**config.mk**
```make
export PLATFORM = asap7
export DESIGN_NAME = victim_tag_cam
export DESIGN_NICKNAME = d
export VERILOG_FILES = /design/src/rtl/victim_tag_cam_pkg.sv /design/src/rtl/victim_lru_age.sv /design/src/rtl/victim_tag_cam.sv
export SDC_FILE = /design/constraint.sdc
export NUM_CORES = 1
export LEC_CHECK = 0
export BUFFER_PORTS_ARGS = -buffer_cell BUFx2_ASAP7_75t_R
export CAP_MARGIN = 20
export CORE_MARGIN = 2
export CORE_UTILIZATION = 39
export CORNER = BC
export DETAILED_ROUTE_END_ITERATION = 8
export GPL_TIMING_DRIVEN = 0
export HOLD_SLACK_MARGIN = 8.0
export PLACE_DENSITY = 0.62
export SLEW_MARGIN = 20
export SYNTH_ARGS = -nofsm -noshare
export SYNTH_HDL_FRONTEND = slang
export SYNTH_SLANG_ARGS = --single-unit
```
**constraint.sdc**
```tcl
# times in ps, capacitances in fF
create_clock -name clk -period 340 [get_ports clk]
set_clock_uncertainty 15 [all_clocks]
set_input_delay 17 -clock clk [delete_from_list [all_inputs] [get_ports clk]]
set_output_delay 17 -clock clk [all_outputs]
set_load 10 [all_outputs]
```
**src/rtl/victim_tag_cam_pkg.sv**
```systemverilog
// Shared constants and types for the L1 victim tag store.
// Top-level users instantiate victim_tag_cam with VIC_ENTRIES / VIC_TAG_W and these typedefs.
package victim_tag_cam_pkg;

  localparam int VIC_ENTRIES = 4;
  localparam int VIC_TAG_W   = 12;

  typedef logic [VIC_TAG_W-1:0]            lc3b_c_vic_tag;
  typedef logic [$clog2(VIC_ENTRIES)-1:0]  lc3b_c_vic_index;

endpackage

```
**src/rtl/victim_lru_age.sv**
```systemverilog
// True-LRU age vector: age 0 is MRU, age ENTRIES-1 is LRU; ages stay a permutation.
module victim_lru_age
  import victim_tag_cam_pkg::*;
#(
  parameter int ENTRIES = VIC_ENTRIES,
  parameter int IDX_W   = $clog2(ENTRIES)
) (
  input  logic             clk,
  input  logic             reset,
  input  logic             promote,
  input  logic [IDX_W-1:0] promote_way,
  output logic [IDX_W-1:0] lru_way
);

  logic [IDX_W-1:0] age_q [ENTRIES];

  always_ff @(posedge clk) begin
    if (reset) begin
      for (int i = 0; i < ENTRIES; i++) age_q[i] <= IDX_W'(i);
    end else if (promote) begin
      // Only entries younger than the promoted one age; older entries keep their slot.
      for (int i = 0; i < ENTRIES; i++) begin
        if (IDX_W'(i) == promote_way)
          age_q[i] <= '0;
        else if (age_q[i] < age_q[promote_way])
          age_q[i] <= age_q[i] + IDX_W'(1);
      end
    end
  end

  always_comb begin
    lru_way = '0;
    for (int i = 0; i < ENTRIES; i++)
      if (age_q[i] == IDX_W'(ENTRIES-1)) lru_way = IDX_W'(i);
  end

endmodule

```
**src/rtl/victim_tag_cam.sv**
```systemverilog
// Fully-associative victim tag CAM with valid/dirty state and true-LRU replacement.
// Optional VICTIM_TAG_STATS_EN adds saturating hit_count / miss_count outputs.
module victim_tag_cam
  import victim_tag_cam_pkg::*;
#(
  parameter int ENTRIES = VIC_ENTRIES,
  parameter int TAG_W   = VIC_TAG_W,
  parameter int IDX_W   = $clog2(ENTRIES)
) (
  input  logic               clk,
  input  logic               reset,
  input  logic [TAG_W-1:0]   lookup_tag,
  output logic               hit,
  output logic [IDX_W-1:0]   hit_way,
  input  logic               touch,
  input  logic               invalidate,
  input  logic               insert,
  input  logic [TAG_W-1:0]   insert_tag,
  input  logic               insert_dirty,
  output logic [IDX_W-1:0]   repl_way,
  output logic               repl_valid,
  output logic               repl_dirty,
  output logic [TAG_W-1:0]   repl_tag,
  output logic [ENTRIES-1:0] valid_vec
`ifdef VICTIM_TAG_STATS_EN
  ,
  output logic [15:0]        hit_count,
  output logic [15:0]        miss_count
`endif
);

  logic [TAG_W-1:0]   tag_q [ENTRIES];
  logic [ENTRIES-1:0] valid_q;
  logic [ENTRIES-1:0] dirty_q;

  logic [ENTRIES-1:0] hit_vec;
  logic [ENTRIES-1:0] ins_vec;
  logic               ins_hit;
  logic [IDX_W-1:0]   ins_way;
  logic [IDX_W-1:0]   free_way;
  logic [IDX_W-1:0]   lru_way;
  logic [IDX_W-1:0]   tgt_way;
  logic               promote_en;
  logic [IDX_W-1:0]   promote_way;

  always_comb begin
    hit_vec  = '0;
    ins_vec  = '0;
    hit_way  = '0;
    ins_way  = '0;
    free_way = '0;
    for (int i = 0; i < ENTRIES; i++) begin
      hit_vec[i] = valid_q[i] && (tag_q[i] == lookup_tag);
      ins_vec[i] = valid_q[i] && (tag_q[i] == insert_tag);
    end
    // Descending scan so the lowest matching / free index wins.
    for (int i = ENTRIES-1; i >= 0; i--) begin
      if (hit_vec[i])  hit_way  = IDX_W'(i);
      if (ins_vec[i])  ins_way  = IDX_W'(i);
      if (!valid_q[i]) free_way = IDX_W'(i);
    end
    hit     = |hit_vec;
    ins_hit = |ins_vec;

    repl_way   = (&valid_q) ? lru_way : free_way;
    repl_valid = valid_q[repl_way];
    repl_dirty = dirty_q[repl_way];
    repl_tag   = tag_q[repl_way];
    valid_vec  = valid_q;

    // An insert of a resident tag merges into that entry instead of allocating.
    tgt_way     = ins_hit ? ins_way : repl_way;
    promote_en  = insert || (touch && hit && !invalidate);
    promote_way = insert ? tgt_way : hit_way;
  end

  always_ff @(posedge clk) begin
    if (reset) begin
      valid_q <= '0;
      dirty_q <= '0;
      for (int i = 0; i < ENTRIES; i++) tag_q[i] <= '0;
    end else begin
      if (invalidate && hit) begin
        valid_q[hit_way] <= 1'b0;
        dirty_q[hit_way] <= 1'b0;
      end
      // Written after the invalidate so an insert to the same way takes precedence.
      if (insert) begin
        valid_q[tgt_way] <= 1'b1;
        if (ins_hit) begin
          dirty_q[tgt_way] <= dirty_q[tgt_way] | insert_dirty;
        end else begin
          tag_q[tgt_way]   <= insert_tag;
          dirty_q[tgt_way] <= insert_dirty;
        end
      end
    end
  end

  victim_lru_age #(
    .ENTRIES (ENTRIES),
    .IDX_W   (IDX_W)
  ) u_lru (
    .clk         (clk),
    .reset       (reset),
    .promote     (promote_en),
    .promote_way (promote_way),
    .lru_way     (lru_way)
  );

`ifdef VICTIM_TAG_STATS_EN
  function automatic logic [15:0] sat_inc16(input logic [15:0] v);
    return (v == 16'hFFFF) ? v : v + 16'd1;
  endfunction

  always_ff @(posedge clk) begin
    if (reset) begin
      hit_count  <= '0;
      miss_count <= '0;
    end else if (touch) begin
      if (hit) hit_count  <= sat_inc16(hit_count);
      else     miss_count <= sat_inc16(miss_count);
    end
  end
`endif

endmodule

```
**asap7_excerpts/config.mk**
```make
# Some lines of asap7/config.mk
# A value set with ?= is a default, which the design's own settings replace.
export DONT_USE_CELLS          = *x1p*_ASAP7* *xp*_ASAP7*
export DONT_USE_CELLS          += SDF* ICG*
export PLACE_DENSITY ?= 0.60
export MIN_ROUTING_LAYER       ?= M2
export MIN_CLK_ROUTING_LAYER   ?= M4
export MAX_ROUTING_LAYER       ?= M7
```
**asap7_excerpts/tech.lef**
```lef
# Some lines of asap7/lef/asap7_tech_1x_201209.lef
LAYER M1
  TYPE ROUTING ;
  DIRECTION VERTICAL ;
  PITCH 0.036 ;
  WIDTH 0.018 ;
END M1
LAYER M2
  TYPE ROUTING ;
  DIRECTION HORIZONTAL ;
  WIDTH 0.018 ;
  PITCH 0.045 0.036 ;
END M2
LAYER M3
  TYPE ROUTING ;
  DIRECTION VERTICAL ;
  PITCH 0.036 ;
  WIDTH 0.018 ;
END M3
LAYER M4
  TYPE ROUTING ;
  DIRECTION HORIZONTAL ;
  PITCH 0.048 ;
  WIDTH 0.024 ;
END M4
LAYER M5
  TYPE ROUTING ;
  DIRECTION VERTICAL ;
  PITCH 0.048 ;
  WIDTH 0.024 ;
END M5
LAYER M6
  TYPE ROUTING ;
  DIRECTION HORIZONTAL ;
  PITCH 0.064 ;
  WIDTH 0.032 ;
END M6
LAYER M7
  TYPE ROUTING ;
  DIRECTION VERTICAL ;
  PITCH 0.064 ;
  WIDTH 0.032 ;
  TYPE ROUTING ;
  DIRECTION VERTICAL ;
END M7
# Some lines of asap7/lef/asap7sc7p5t_28_R_1x_220121a.lef
SITE asap7sc7p5t
  CLASS CORE ;
  SIZE 0.054 BY 0.270 ;
END asap7sc7p5t
```
**asap7_excerpts/setRC.tcl**
```tcl
# Some lines of asap7/setRC.tcl
# kohm/um and fF/um, for estimates until the routed wires are extracted.
set_layer_rc -layer M2 -resistance 4.62311E-02 -capacitance 1.84542E-01
set_layer_rc -layer M3 -resistance 3.63251E-02 -capacitance 1.53955E-01
set_layer_rc -layer M4 -resistance 2.03083E-02 -capacitance 1.89434E-01
set_layer_rc -layer M5 -resistance 1.93005E-02 -capacitance 1.71593E-01
set_layer_rc -layer M6 -resistance 1.18619E-02 -capacitance 1.76146E-01
set_layer_rc -layer M7 -resistance 1.25311E-02 -capacitance 1.47030E-01
set_wire_rc -signal -resistance 3.23151E-02 -capacitance 1.73323E-01
set_wire_rc -clock -resistance 5.13971E-02 -capacitance 1.44549E-01
```
**asap7_excerpts/cells.lib**
```liberty
/* Excerpt of the cell library that the flow read, with its values unchanged. Cells: for some kinds
   of gate, the type with the most instances after synthesis (run 1). Some cells of the worst setup
   path after layout (run 1) are included. Some of that path's arcs have their delay table, with
   only the index points near the path's slews and loads. Of an arc's conditions, only those that
   set its delay on the path are kept. The other tables are samples, cut to their first index
   points. Units and nominal conditions, the same in each file, are given once. Everything else is
   left out. */
/* asap7/lib/NLDM/asap7sc7p5t_AO_RVT_FF_nldm_211120.lib.gz */
library (asap7sc7p5t_AO_RVT_FF_nldm_211120) {
  delay_model : table_lookup;
  capacitive_load_unit (1,ff);
  leakage_power_unit : "1pW";
  time_unit : "1ps";
  voltage_unit : "1V";
  nom_temperature : 0;
  nom_voltage : 0.77;
  operating_conditions (PVT_0P77V_0C) {
    process : 1;
    temperature : 0;
    voltage : 0.77;
  }
  lu_table_template (delay_template_7x7_x1) {
    variable_1 : input_net_transition;
    variable_2 : total_output_net_capacitance;
  }
  power_lut_template (power_template_7x7_x1) {
    variable_1 : input_transition_time;
    variable_2 : total_output_net_capacitance;
  }
  cell (AO21x1_ASAP7_75t_R) {
    area : 0.08748;
    leakage_power () {
      value : 82.0151;
    }
    pin (Y) {
      direction : output;
      function : "(A1 * A2) + (B)";
      internal_power () {
        related_pin : "B";
        when : "(!A1 * !A2)";
        rise_power (power_template_7x7_x1) {
          index_1 ("5, 10");
          index_2 ("0.72, 1.44, 2.88");
          values ( \
            "0.124563, 0.130423, 0.135505", \
            "0.118582, 0.123404, 0.128664" \
          );
        }
      }
    }
    pin (A1) {
      direction : input;
      capacitance : 0.620008;
    }
    pin (A2) {
      direction : input;
      capacitance : 0.634173;
    }
    pin (B) {
      direction : input;
      capacitance : 0.634463;
    }
  }
  cell (AO21x2_ASAP7_75t_R) {
    area : 0.10206;
    pin (Y) {
      direction : output;
      function : "(A1 * A2) + (B)";
      timing () {
        related_pin : "A2";
        timing_sense : positive_unate;
        timing_type : combinational;
        cell_fall (delay_template_7x7_x1) {
          index_1 ("10, 20, 40");
          index_2 ("2.88, 5.76");
          values ( \
            "20.5338, 24.6547", \
            "23.5467, 27.6445", \
            "28.4088, 32.6052" \
          );
        }
      }
    }
    pin (A1) {
      direction : input;
      capacitance : 0.619635;
    }
    pin (A2) {
      direction : input;
      capacitance : 0.635558;
    }
    pin (B) {
      direction : input;
      capacitance : 0.635811;
    }
  }
}
/* asap7/lib/NLDM/asap7sc7p5t_INVBUF_RVT_FF_nldm_220122.lib.gz */
library (asap7sc7p5t_INVBUF_RVT_FF_nldm_211120) {
  lu_table_template (delay_template_7x7_x1) {
    variable_1 : input_net_transition;
    variable_2 : total_output_net_capacitance;
  }
  cell (BUFx3_ASAP7_75t_R) {
    area : 0.08748;
    pin (Y) {
      direction : output;
      function : "A";
      timing () {
        related_pin : "A";
        timing_sense : positive_unate;
        timing_type : combinational;
        cell_rise (delay_template_7x7_x1) {
          index_1 ("20, 40, 80");
          index_2 ("1.44, 2.88");
          values ( \
            "15.8255, 17.495", \
            "19.397, 21.1285", \
            "24.01, 25.8579" \
          );
        }
      }
    }
    pin (A) {
      direction : input;
      capacitance : 0.693513;
    }
  }
  cell (INVx1_ASAP7_75t_R) {
    area : 0.04374;
    leakage_power () {
      value : 32.6162;
    }
    pin (Y) {
      direction : output;
      function : "!A";
    }
    pin (A) {
      direction : input;
      capacitance : 0.683716;
    }
  }
}
/* asap7/lib/NLDM/asap7sc7p5t_SIMPLE_RVT_FF_nldm_211120.lib.gz */
library (asap7sc7p5t_SIMPLE_RVT_FF_nldm_250407) {
  lu_table_template (delay_template_7x7) {
    variable_1 : input_net_transition;
    variable_2 : total_output_net_capacitance;
  }
  cell (AND4x1_ASAP7_75t_R) {
    area : 0.10206;
    pin (Y) {
      direction : output;
      function : "(A * B * C * D)";
      timing () {
        related_pin : "D";
        timing_sense : positive_unate;
        timing_type : combinational;
        cell_fall (delay_template_7x7) {
          index_1 ("5, 10, 20");
          index_2 ("0.72, 1.44, 2.88, 5.76");
          values ( \
            "11.9384, 13.9406, 17.524, 24.3271", \
            "13.6485, 15.6408, 19.234, 26.0408", \
            "16.7006, 18.7098, 22.2957, 29.1226" \
          );
        }
      }
    }
    pin (A) {
      direction : input;
      capacitance : 0.65759;
    }
    pin (B) {
      direction : input;
      capacitance : 0.613859;
    }
    pin (C) {
      direction : input;
      capacitance : 0.612111;
    }
    pin (D) {
      direction : input;
      capacitance : 0.630056;
    }
  }
  cell (NAND2x1_ASAP7_75t_R) {
    area : 0.08748;
    cell_leakage_power : 73.0228;
    leakage_power () {
      value : 73.0228;
    }
    pin (Y) {
      direction : output;
      function : "(!A) + (!B)";
    }
    pin (A) {
      direction : input;
      capacitance : 1.07898;
    }
    pin (B) {
      direction : input;
      capacitance : 1.08055;
    }
  }
  cell (OR3x1_ASAP7_75t_R) {
    area : 0.08748;
    pin (Y) {
      direction : output;
      function : "(A) + (B) + (C)";
      timing () {
        related_pin : "C";
        timing_sense : positive_unate;
        timing_type : combinational;
        cell_fall (delay_template_7x7) {
          index_1 ("10, 20, 40");
          index_2 ("0.72, 1.44");
          values ( \
            "20.6325, 23.1986", \
            "22.3352, 24.8895", \
            "24.8863, 27.5249" \
          );
        }
      }
    }
    pin (A) {
      direction : input;
      capacitance : 0.653695;
    }
    pin (B) {
      direction : input;
      capacitance : 0.613187;
    }
    pin (C) {
      direction : input;
      capacitance : 0.646268;
    }
  }
  cell (XNOR2x2_ASAP7_75t_R) {
    area : 0.16038;
    pin (Y) {
      direction : output;
      function : "(A * B) + (!A * !B)";
      timing () {
        related_pin : "A";
        timing_sense : negative_unate;
        timing_type : combinational;
        when : "!B";
        cell_fall (delay_template_7x7) {
          index_1 ("5, 10");
          index_2 ("1.44, 2.88");
          values ( \
            "24.3923, 26.9705", \
            "25.8455, 28.4222" \
          );
        }
      }
    }
    pin (A) {
      direction : input;
      capacitance : 1.08224;
    }
    pin (B) {
      direction : input;
      capacitance : 1.01434;
    }
  }
}
/* asap7/lib/NLDM/asap7sc7p5t_SEQ_RVT_FF_nldm_220123.lib */
library (asap7sc7p5t_SEQ_RVT_FF_nldm_220123) {
  power_lut_template (passive_power_template_7x1) {
    variable_1 : input_transition_time;
  }
  cell (DFFHQNx1_ASAP7_75t_R) {
    area : 0.2916;
    leakage_power () {
      value : 150.698;
    }
    pin (QN) {
      direction : output;
      function : "IQN";
    }
    pin (CLK) {
      direction : input;
      capacitance : 0.52201;
      internal_power () {
        when : "(!D * !QN)";
        fall_power (passive_power_template_7x1) {
          index_1 ("5, 10");
          values ( \
            "0.729938, 0.724046" \
          );
        }
      }
    }
    pin (D) {
      direction : input;
      capacitance : 0.62135;
    }
    ff (IQN,IQNN) {
      clocked_on : "CLK";
      next_state : "!D";
    }
  }
}
```
# Use of the excerpt's cells after synthesis (run 1)
# cell count area_um2
set synth_cells_by_type {}
lappend synth_cells_by_type {AO21x1 72 6.299}
lappend synth_cells_by_type {DFFHQNx1 64 18.662}
lappend synth_cells_by_type {NAND2x1 50 4.374}
lappend synth_cells_by_type {INVx1 49 2.143}
lappend synth_cells_by_type {XNOR2x2 48 7.698}
lappend synth_cells_by_type {OR3x1 17 1.487}
lappend synth_cells_by_type {AND4x1 14 1.429}
lappend synth_cells_by_type {BUFx3 9 0.787}
lappend synth_cells_by_type {{types not in the excerpt (32)} 319 35.109}
lappend synth_cells_by_type {{all cells} 642 77.988}

# Worst setup path after layout (run 1), arc by arc
# With extracted wires. A load is pins plus wire; the timer also models wire resistance, so a delay can differ from the table's value at that load.
dict set report layout_path_start {
  kind {reg-to-reg}
  launch_clock_arrival_ps 48.0
}
# cell pins edges input_wire_delay_ps input_slew_ps fanout output_load_fF cell_delay_ps out_arrival_ps
set layout_arcs {}
lappend layout_arcs {DFFHQNx1 {CLK -> QN} {rise -> rise} 0.0 16.3 2 2.93 45.7 93.7}
lappend layout_arcs {BUFx3 {A -> Y} {rise -> rise} 0.1 26.5 2 2.71 18.3 112.1}
lappend layout_arcs {XNOR2x2 {A -> Y} {rise -> fall} 0.6 9.7 2 2.11 26.9 139.6}
lappend layout_arcs {OR3x1 {C -> Y} {fall -> fall} 0.1 10.4 1 0.76 20.8 160.5}
lappend layout_arcs {OR4x1 {B -> Y} {fall -> fall} 0.1 8.6 2 2.16 29.5 190.0}
lappend layout_arcs {AO32x1 {A2 -> Y} {fall -> fall} 0.4 17.9 2 2.57 28.6 219.1}
lappend layout_arcs {AO21x2 {A2 -> Y} {fall -> fall} 0.6 18.1 4 3.76 23.9 243.5}
lappend layout_arcs {OA21x2 {B -> Y} {fall -> fall} 0.6 14.8 6 4.76 19.8 264.0}
lappend layout_arcs {OR3x1 {A -> Y} {fall -> fall} 0.6 17.9 1 0.77 21.7 286.2}
lappend layout_arcs {AND4x1 {D -> Y} {fall -> fall} 0.1 9.1 2 2.24 17.3 303.5}
lappend layout_arcs {BUFx6f {A -> Y} {fall -> fall} 0.1 13.9 5 5.46 15.8 319.4}
lappend layout_arcs {AOI22x1 {B1 -> Y} {fall -> rise} 0.7 8.8 1 0.75 10.3 330.4}
lappend layout_arcs {AO221x1 {B1 -> Y} {rise -> rise} 0.1 15.5 2 1.56 22.7 353.2}
lappend layout_arcs {AO32x1 {B1 -> Y} {rise -> rise} 0.2 14.9 1 0.73 19.6 373.0}
dict set report layout_capture {
  arrival_time_ps 373.1
  required_ps 365.5
  path_slack_ps -7.6
}

==> out/qor.txt, run 1 <==
Status -> complete, but fails checks
Failing checks -> setup timing
Psw -> 0.281 mW
Final net count -> 814
DRT antenna net count -> 0
CTS max path bufs -> 2
WL final -> 2.47 mm
Yosys warnings -> 1
Power per cell area -> 9090 nW/µm²
DR vias -> 6983
Crit path cell chain -> BUFx3 -> XNOR2x2 -> OR3x1 -> OR4x1 -> AO32x1 -> AO21x2 -> OA21x2 -> OR3x1 -> AND4x1 -> BUFx6f -> AOI22x1 -> AO221x1 -> AO32x1
Mapped Area -> 78.0 µm²
CP endpoint kind -> register
Layout cell share with drive strength beyond 1 -> 54.1%
Setup_tns -> -37.7 ps
Critical Path AT -> 373 ps
Area Growth Syn to Fin -> 21.5%
LEAKAGE -> 69.9 nW
Max cap viols -> 0
Synthesized net count -> 672
Final Cell Area -> 94.7 µm²
Multi-input gate area -> 53.1 µm²
Layout fillers -> 1017
Reg power frac -> 36.9%
Routability-driven placement congestion ratio -> 0.629
Final worst slack -> -7.58 ps
Die Y -> 18.1 µm
Switching share of power -> 32.6%
Worst-Margin Slew -> 64.4 ps
Routed len/inst -> 2.78 µm
Antenna cells -> 0
# setup viols final -> 7
Async S/R FF share, synth -> 0%
Clock power share -> 27.3%
Total grt overflow -> 0
CP required -> 366 ps
Worst setup path class -> register to register
Pin count of the biggest net entering global routing -> 11
Worst Setup Start Kind -> register
Ys flop type -> DFFHQNx1
Mean Syn Cell Area -> 0.121 µm²
First-pass GRT wire length -> 3.57 mm
Fmax -> 2.88 GHz
Crit path buf inv count -> 2
Hold WS -> 10.3 ps
Peak supply drop -> 2.55 mV
Residual DRC -> 0
Clk root buf -> BUFx4
Comb power frac -> 35.8%
PortBufs -> 30
Starting Density -> 40.3%
Worst-path clk slew -> 18 ps
Cells after Synth -> 642
Final Hold Viols -> 0
Yosys reg bits -> 64
Detailed-route vias per instance -> 7.84
Die area -> 329 µm²
Critical path's top delay family -> compound AO/OA/AOI/OAI gates
Rel. slew slack -> 79.9%
Num Clock Sinks -> 64
Final worst path period need -> 348 ps
Vias in the first global route -> 6081
Starting DRT DRC Count -> 157
Power Internal -> 0.580 mW
Gr usage total -> 8.93%
Hold WC Path Type -> primary input to register
Largest stage delay on the critical path -> 46 ps
1st-pass router iterations -> 4
Row count -> 51
RSZ-0062 raised after global routing -> yes
Dpl hpwl -> 1.75 mm
Die width -> 18.1 µm
TritonCTS clock tree -> built
Worst-Skew Late Latency -> 48 ps
Final period util -> 102%
H-tree levels -> 3
CTS buffer count -> 9
Slew Limit Fails -> 0
Netlist cell types -> 40
Core Box Area -> 193 µm²
Worst path slowest cell -> DFFHQNx1
Ports -> 53
Crit Path Max Fanout -> 6
Area after DPL -> 83.8 µm²
Post-synthesis sequential area ratio -> 23.9%
Reg area -> 19.1 µm²
## kinds of logic (layout without fill, tap and decap cells)
| family | Yosys count | in the layout | share of synthesized area [%] |
|---|---|---|---|
| buffers and inverters | 109 | 256 | 8.92 |
| flip-flops | 64 | 64 | 23.9 |
| adder cells (fa/ha/maj) | 1 | 1 | 0.168 |
| AO/OA/AOI/OAI | 192 | 192 | 27.0 |
| XOR/XNOR | 82 | 82 | 16.9 |
| AND/OR/NAND/NOR | 194 | 194 | 23.2 |
## cells in the mapped netlist, types with 2 or more instances
| library cell | n | share of area, % |
|---|---|---|
| BUFx4f | 2 | 0.30 |
| NAND2x1 | 50 | 5.6 |
| AO222x2 | 2 | 0.45 |
| OR2x2 | 6 | 0.67 |
| OR5x1 | 3 | 0.45 |
| OR4x1 | 17 | 2.2 |
| OA21x2 | 22 | 2.9 |
| OAI21x1 | 4 | 0.60 |
| OR3x1 | 17 | 1.9 |
| OA22x2 | 3 | 0.56 |
| AO21x1 | 72 | 8.1 |
| DFFHQNx1 | 64 | 24 |
| AOI21x1 | 13 | 1.9 |
| OAI22x1 | 4 | 0.75 |
| BUFx3 | 9 | 1.0 |
| AOI22x1 | 3 | 0.56 |
| AO32x1 | 14 | 2.1 |
| BUFx2 | 46 | 4.3 |
| BUFx6f | 3 | 0.56 |
| AND4x1 | 14 | 1.8 |
| OA211x2 | 44 | 6.6 |
| AND2x2 | 7 | 0.79 |
| AO211x2 | 2 | 0.60 |
| NOR3x1 | 3 | 0.62 |
| AND5x1 | 6 | 0.90 |
| AO221x1 | 3 | 0.56 |
| XNOR2x2 | 48 | 9.9 |
| AO22x1 | 2 | 0.34 |
| INVx1 | 49 | 2.7 |
| AND3x1 | 32 | 3.6 |
| NOR2x1 | 36 | 4.0 |
| XOR2x2 | 34 | 7.0 |
## layout make-up
| class | instances | area share, % |
|---|---|---|
| buffer | 59 | 5.16 |
| clock buffer | 15 | 1.86 |
| clock inverter | 1 | 0.0770 |
| inverter | 49 | 2.31 |
| multi-input combinational | 469 | 56.1 |
| sequential | 64 | 20.2 |
| tap | 102 | 3.14 |
| timing repair buffer | 132 | 11.2 |
## worst paths after layout
| check | startpoint | to | slack, ps | cells past startpoint |
|---|---|---|---|---|
| worst max-delay path | tag_q[2][10]$_SDFFCE_PN0P_ | u_lru.age_q[3][0]$_DFFE_PP_ | -8 | 13 |
| worst min-delay path | invalidate | valid_vec[1]$_SDFF_PP0_ | 10 | 5 |
| worst max register to register | tag_q[2][10]$_SDFFCE_PN0P_ | u_lru.age_q[3][0]$_DFFE_PP_ | -8 | 13 |
| worst min register to register | u_lru.age_q[2][0]$_SDFFCE_PN0P_ | u_lru.age_q[2][0]$_SDFFCE_PN0P_ | 29 | 1 |
## flip-flops by register name, summed over array words and instances (netlist names)
name / flops
u_lru.age_q: 8
valid_vec: 4
dirty_q: 4
tag_q: 48
## per-layer routing
metal  track usage [%]  up-vias  wire length [µm]
M1                   -     2545                 -
M2                20.9     3834               920
M3                17.4      531              1150
M4                2.97       64               327
M5                2.11        9                67
M6                   0        0                 4
M7                   0        -                 0
## worst min-delay path, delay by kind of cell
family / cells / cell delay (ps)
buffers and inverters: 2 / 24
AOI/OAI and AO/OA: 1 / 16
and+or+nand+nor: 2 / 27
## cells in the final DEF, fill, tap and decap left out, types with 3 or more instances in the layout
cell type,count
AND2x2,7
AND3x1,30
AND4x1,13
AND5x1,4
AO21x1,68
AO21x2,4
AO221x1,3
AO32x1,14
AOI21x1,13
AOI22x1,3
BUFx2,114
BUFx3,70
BUFx4,9
BUFx4f,6
BUFx6f,5
DFFHQNx1,33
DFFHQNx2,31
INVx1,46
INVx2,3
NAND2x1,49
NOR2x1,36
NOR3x1,3
OA211x2,44
OA21x2,22
OA22x2,3
OAI21x1,4
OAI22x1,4
OR2x2,6
OR3x1,17
OR4x1,16
OR5x1,3
XNOR2x2,48
XOR2x2,34
## metrics by stage
stage | total power, mW | instances | setup slack (ps) | utilization (%)
5_1_grt | 0.879 | 891 | -10.9 | 49.0
3_3_place_gp | 0.599 | 774 | -34.3 | 43.3
2_1_floorplan | 0.559 | 642 | -12.3 | -
4_1_cts | 0.852 | 876 | -1.61 | 48.2
6_report | 0.861 | 891 | -7.58 | 49.0
3_5_place_dp | 0.600 | 774 | -34.4 | 43.3
## power groups by stage
stage | Combinational, mW | Clock, mW | Sequential, mW
after CTS | 0.299 | 0.235 | 0.318
after global placement | 0.268 | 0 | 0.331
after detailed placement | 0.269 | 0 | 0.331
final | 0.308 | 0.235 | 0.317
after global routing | 0.317 | 0.245 | 0.318
after floorplan | 0.231 | 0 | 0.328
## repair_timing
| item | 4_1_cts | 5_1_grt |
|---|---|---|
| hold buffers | 39 | 2 |
| gates resized for setup | 36 | 12 |
| setup buffers | 47 | 13 |
| pin swaps | 18 | 14 |
| endpoints found under the hold margin | 59 | 2 |
| gates cloned | 1 | 0 |
| endpoints found under the setup margin | 31 | 39 |
(Power assumes the default switching activity.)
==> run 2, diff against run 1 <==
- CORE_MARGIN: 2 -> 1
- RECOVER_POWER: unset -> 25
==> run 2 against run 1 <==
The flow still finishes with violations (setup timing). Sequential share of layout area is 0.11 points lower. Die area is 21% lower. Combinational power hardly changed. Cell count is 0.45% higher. Total power is 4.1% higher. First-iteration DRC count is 14% higher. Non-clock buffer count is 2 higher. Maximum frequency is 1.1% higher. Global-route usage is 1.9 points higher. Critical path type unchanged.
==> out/qor.txt, run 2 (synthesis gave the netlist of run 1 again) <==
Residual DRC -> 0
CP required -> 364 ps
Core Box Area -> 198 µm²
Area Growth Syn to Fin -> 22.1%
Hold-critical path depth -> 5
Routability-driven placement congestion ratio -> 0.602
Multi-input gate area -> 53.0 µm²
# setup viols final -> 7
DRT antenna net count -> 0
Reg2Reg Launch Point -> tag_q[2][1]$_SDFFCE_PN0P_
Layout cell share with drive strength beyond 1 -> 53.9%
Setup WS pre-CTS -> -37.4 ps
Power per cell area -> 9410 nW/µm²
Power Total -> 0.896 mW
Max cap viols -> 0
Largest register FFs -> 48
Starting DRT DRC Count -> 179
Slew Limit Fails -> 0
Worst Setup Start Kind -> register
Biggest register -> tag_q
Final worst slack -> -3.77 ps
WL final -> 2.34 mm
LEAKAGE -> 70.4 nW
Hold path startpoint -> invalidate
Comb power frac -> 34.2%
Num Clock Sinks -> 64
CTS max path bufs -> 2
Detailed-route vias per instance -> 7.54
Total grt overflow -> 0
Final period util -> 101%
Vias in the first global route -> 6181
Final worst path period need -> 344 ps
Largest regs -> tag_q (48), u_lru.age_q (8)
CTS buffer count -> 9
Final Hold Viols -> 0
Clock power share -> 30.4%
Psw -> 0.286 mW
Starting Density -> 39.4%
Status -> complete, but fails checks
Clk root buf -> BUFx4
Routed len/inst -> 2.61 µm
Reg-to-Reg End -> u_lru.age_q[2][0]$_SDFFCE_PN0P_
Gr usage total -> 10.8%
First-pass GRT wire length -> 3.45 mm
Fmax -> 2.91 GHz
DR vias -> 6752
Most frequent cells in the layout -> BUFx2, BUFx3, AO21x1, NAND2x1, XNOR2x2
Row count -> 52
Critical Path AT -> 368 ps
Switching share of power -> 31.9%
Worst setup path class -> register to register
Final net count -> 816
1st-pass router iterations -> 4
Crit Path Max Fanout -> 6
Die area -> 261 µm²
PortBufs -> 30
Reg2Reg Depth -> 14
Rel. slew slack -> 79.2%
Reg area -> 19.1 µm²
TritonCTS clock tree -> built
Worst-Skew Late Latency -> 49 ps
Failing checks -> setup timing
Dpl hpwl -> 1.67 mm
Worst-Margin Slew -> 66.7 ps
Peak supply drop -> 2.87 mV
Ports -> 53
Pin count of the biggest net entering global routing -> 12
RSZ-0062 raised after global routing -> yes
Layout fillers -> 1039
Reg power frac -> 35.4%
H-tree levels -> 3
Die Y -> 16.1 µm
Worst-path clk slew -> 19 ps
Antenna cells -> 0
Hold WC Path Type -> primary input to register
Die width -> 16.1 µm
Worst R2R Setup Slack -> -4 ps
Commonest non-fill, non-tap cell in the layout -> BUFx2
Power Internal -> 0.610 mW
Hold EP -> valid_vec[3]$_SDFF_PP0_
CP endpoint kind -> register
==> run 2: worst max-delay path by stage <==
stage	to	slack, ps	cells past startpoint	startpoint
final	u_lru.age_q[2][0]$_SDFFCE_PN0P_	-4	14	tag_q[2][1]$_SDFFCE_PN0P_
after global routing	u_lru.age_q[2][0]$_SDFFCE_PN0P_	-9	13	tag_q[0][8]$_SDFFCE_PN0P_
after CTS	u_lru.age_q[2][1]$_SDFFCE_PN1P_	-1	12	tag_q[0][6]$_SDFFCE_PN0P_
after detailed placement	u_lru.age_q[2][1]$_SDFFCE_PN1P_	-37	13	tag_q[3][0]$_DFFE_PP_
after global placement	u_lru.age_q[2][1]$_SDFFCE_PN1P_	-35	13	tag_q[3][0]$_DFFE_PP_
after floorplan	u_lru.age_q[2][1]$_SDFFCE_PN1P_	-12	14	tag_q[3][6]$_DFFE_PP_
==> run 2: per-layer routing <==
metal  wire, µm  track usage (%)  vias up
M3         1120             21.5      489
M6            6                0        0
M1            -                -     2549
M2          879             25.3     3671
M5           36             1.81        3
M7            0                0        -
M4          299             3.60       40
==> run 2: metrics by stage <==
| step | util (%) | hold WS (ps) | instance area [µm²] | setup TNS, ps | cells |
|---|---|---|---|---|---|
| 3_5_place_dp | 42.4 | 27.7 | 83.8 | -560 | 776 |
| 2_1_floorplan | - | 21.2 | 78.6 | -59.9 | 642 |
| 4_1_cts | 47.6 | 8.01 | 94.2 | -2.46 | 885 |
| 3_3_place_gp | 42.4 | 27.6 | 83.8 | -527 | 776 |
| 5_1_grt | 48.1 | 8.82 | 95.2 | -62.4 | 895 |
| 6_report | 48.1 | 9.13 | 95.2 | -17.4 | 895 |
==> run 2: area by class of cell <==
class	count	area share [%]
well taps	104	3.18
plain buffers	59	5.11
clock buffers	14	2.11
inverters	49	2.28
clock inverters	2	0.184
flip-flops and latches	64	20.1
repair buffers	134	11.4
multi-input cells	469	55.7
==> run 2: power by group through the flow <==
stage | clock network [mW] | registers [mW] | logic, mW
final | 0.272 | 0.317 | 0.307
after global routing | 0.281 | 0.318 | 0.315
after CTS | 0.272 | 0.317 | 0.302
after detailed placement | 0 | 0.331 | 0.268
after global placement | 0 | 0.331 | 0.267
after floorplan | 0 | 0.328 | 0.231
==> run 2: critical path: stages (launching register included) <==
cell and delay [ps]:
DFFHQNx2 52, BUFx3 18, XOR2x2 23, AND4x1 22
AND4x1 29, AO21x1 21, AND3x1 24, AO21x2 21
OR3x1 15, AND4x1 27, BUFx3 21, BUFx3 15
MAJx2 17, INVx2 5, AOI21x1 8
==> run 2: repair_timing <==
| action | 4_1_cts | 5_1_grt |
|---|---|---|
| cloned | 1 | 0 |
| pin swaps | 17 | 9 |
| gates resized for setup | 36 | 8 |
| endpoints found under the setup margin | 27 | 36 |
| setup buffers | 52 | 9 |
| hold endpoints to repair | 59 | 1 |
| hold buffers | 41 | 1 |
==> run 3, diff against run 2 <==
- CORE_UTILIZATION: 39 -> 26
- PLACE_DENSITY: 0.62 -> 0.47
- SLEW_MARGIN: 20 -> 0
==> run 3 against run 2 <==
The run still ends with setup timing unresolved. Design area shrank 1.5%. Routed wire length rose by 16%. Total power is 4.6% lower. Setup slack got worse by 3.8 ps. First-iteration DRC count down 11%. Hold slack gained 1.1 ps. Via count increased by 2.6%. Core utilization decreased by 16 points. Global-route usage shrank 2.0 points. Critical path depth is 2 lower. Sequential share of layout area rose by 0.20 points.
==> out/qor.txt, run 3 (synthesis gave the netlist of run 1 again) <==
Critical Path AT -> 374 ps
Worst setup path class -> register to register
Row count -> 63
First-pass GRT wire length -> 3.81 mm
WL final -> 2.72 mm
Rel. slew slack -> 78.5%
Worst Setup Start Kind -> register
Power Internal -> 0.552 mW
Final worst path period need -> 348 ps
DR vias -> 6925
Layout cell share with drive strength beyond 1 -> 51.9%
Detailed-route vias per instance -> 7.70
Total grt overflow -> 0
CP required -> 366 ps
Final period util -> 102%
Residual DRC -> 0
Vias in the first global route -> 5894
Final net count -> 798
Crit path buf inv count -> 1
Reg2Reg Launch Point -> tag_q[0][6]$_SDFFCE_PN0P_
Area Growth Syn to Fin -> 20.3%
Fmax -> 2.88 GHz
Routed len/inst -> 3.02 µm
Worst-Margin Slew -> 68.7 ps
Clock power share -> 26.8%
TritonCTS clock tree -> built
Crit path cell chain -> XNOR2x2 -> OR4x1 -> OR4x1 -> AND4x2 -> AO22x2 -> OAI21x1 -> OR3x1 -> AND4x1 -> BUFx6f -> AND5x2 -> OR3x1 -> OA21x2
Comb power frac -> 36.3%
Final Cell Area -> 93.8 µm²
Final worst slack -> -7.55 ps
Antenna cells -> 0
CTS buffer count -> 9
PortBufs -> 30
Num Clock Sinks -> 64
Max cap viols -> 0
Gr usage total -> 8.81%
Critical path's top delay family -> simple AND/OR/NAND/NOR gates
Final Hold Viols -> 0
Power per cell area -> 9100 nW/µm²
CP endpoint kind -> register
Most frequent cells in the layout -> BUFx2, AO21x1, BUFx3, NAND2x1, XNOR2x2
H-tree levels -> 3
# setup viols final -> 7
Biggest register -> tag_q
Routability-driven placement congestion ratio -> 0.584
Pin count of the biggest net entering global routing -> 13
Switching share of power -> 35.4%
Crit Path Max Fanout -> 8
RSZ-0062 raised after global routing -> yes
Die width -> 19.3 µm
Clk root buf -> BUFx4
Commonest non-fill, non-tap cell in the layout -> BUFx2
Largest stage delay on the critical path -> 50 ps
Status -> complete, but fails checks
Die Y -> 19.3 µm
Largest register FFs -> 48
Largest regs -> tag_q (48), u_lru.age_q (8)
DRT antenna net count -> 0
Hold WS -> 10.3 ps
Slew Limit Fails -> 0
Hold EP -> dirty_q[1]$_SDFF_PP0_
LEAKAGE -> 67.8 nW
1st-pass router iterations -> 4
Final core utilization -> 31.9%
Worst-path clk slew -> 23 ps
Worst path slowest cell -> DFFHQNx1
Reg2Reg Depth -> 12
Ports -> 53
Power Total -> 0.854 mW
Reg-to-Reg End -> u_lru.age_q[2][1]$_SDFFCE_PN1P_
Starting Density -> 26.5%
Worst-Skew Late Latency -> 51 ps
Failing checks -> setup timing
Area after DPL -> 84.5 µm²
Dpl hpwl -> 1.89 mm
Psw -> 0.302 mW
Die area -> 373 µm²
Reg power frac -> 36.9%
Hold WC Path Type -> primary input to register
Worst R2R Setup Slack -> -8 ps
Core Box Area -> 294 µm²
Hold path startpoint -> insert_dirty
Starting DRT DRC Count -> 160
CTS max path bufs -> 2
Hold-critical path depth -> 6
Peak supply drop -> 1.98 mV
==> run 3: cell count changes in the layout (fill, tap and decap cells not counted), sizes merged <==
| cell | before | now |
|---|---|---|
| BUF | 207 | 185 |
| INV | 51 | 54 |
| AO22 | 3 | 4 |
==> run 3: worst min-delay path: stages <==
cell     delay, ps
BUFx2           11
BUFx2           12
BUFx2           12
AO21x2          18
NAND2x1          9
AOI21x1          7
==> run 3: worst max path at each step <==
stage / start / endpoint / slack [ps] / cells after the start
2_1_floorplan: tag_q[3][6]$_DFFE_PP_ / u_lru.age_q[2][1]$_SDFFCE_PN1P_ / -12 / 14
3_3_place_gp: tag_q[0][8]$_SDFFCE_PN0P_ / u_lru.age_q[2][1]$_SDFFCE_PN1P_ / -38 / 13
3_5_place_dp: tag_q[0][8]$_SDFFCE_PN0P_ / u_lru.age_q[3][0]$_DFFE_PP_ / -36 / 13
4_1_cts: tag_q[2][9]$_SDFFCE_PN0P_ / u_lru.age_q[1][0]$_SDFFCE_PN1P_ / -3 / 12
5_1_grt: tag_q[0][6]$_SDFFCE_PN0P_ / u_lru.age_q[2][1]$_SDFFCE_PN1P_ / -14 / 12
6_report: tag_q[0][6]$_SDFFCE_PN0P_ / u_lru.age_q[2][1]$_SDFFCE_PN1P_ / -8 / 12
==> run 3: routing by layer <==
| layer | routed length (µm) | share of wire, % | track usage [%] |
|---|---|---|---|
| M7 | 0 | 0 | 0 |
| M6 | 0 | 0 | 0 |
| M5 | 24 | 0.88 | 1.10 |
| M4 | 272 | 10 | 2.63 |
| M3 | 1210 | 45 | 16.4 |
| M2 | 1210 | 44 | 22.7 |
==> run 3: final cells by class <==
class / instances / area (µm²)
inverter: 49 / 2.19
tap: 126 / 3.67
multi-input combinational: 470 / 53.1
buffer: 58 / 4.81
sequential: 64 / 19.0
fill: 1455 / 200
timing repair buffer: 116 / 9.29
clock inverter: 5 / 0.467
clock buffer: 11 / 1.27
==> run 3: power by group through the flow <==
stage,registers [mW],logic (mW),clock network (mW)
after detailed placement,0.331,0.274,0
after global placement,0.332,0.274,0
after CTS,0.316,0.305,0.231
final,0.315,0.310,0.229
after global routing,0.316,0.319,0.238
after floorplan,0.328,0.231,0
==> run 3: timing repair <==
action	4_1_cts	5_1_grt
endpoints found under the setup margin	47	43
hold endpoints to repair	60	0
pin swaps	18	9
cloned	2	0
gates resized for setup	32	9
setup buffers	40	9
hold buffers	36	0
==> run 3: per-stage QoR <==
step / std cells / setup slack (ps) / TNS [ps]
6_report: 899 / -7.55 / -37.3
5_1_grt: 899 / -13.5 / -127
4_1_cts: 891 / -2.82 / -12.0
3_5_place_dp: 798 / -36.4 / -713
3_3_place_gp: 798 / -38.3 / -758
2_1_floorplan: 642 / -12.3 / -59.9
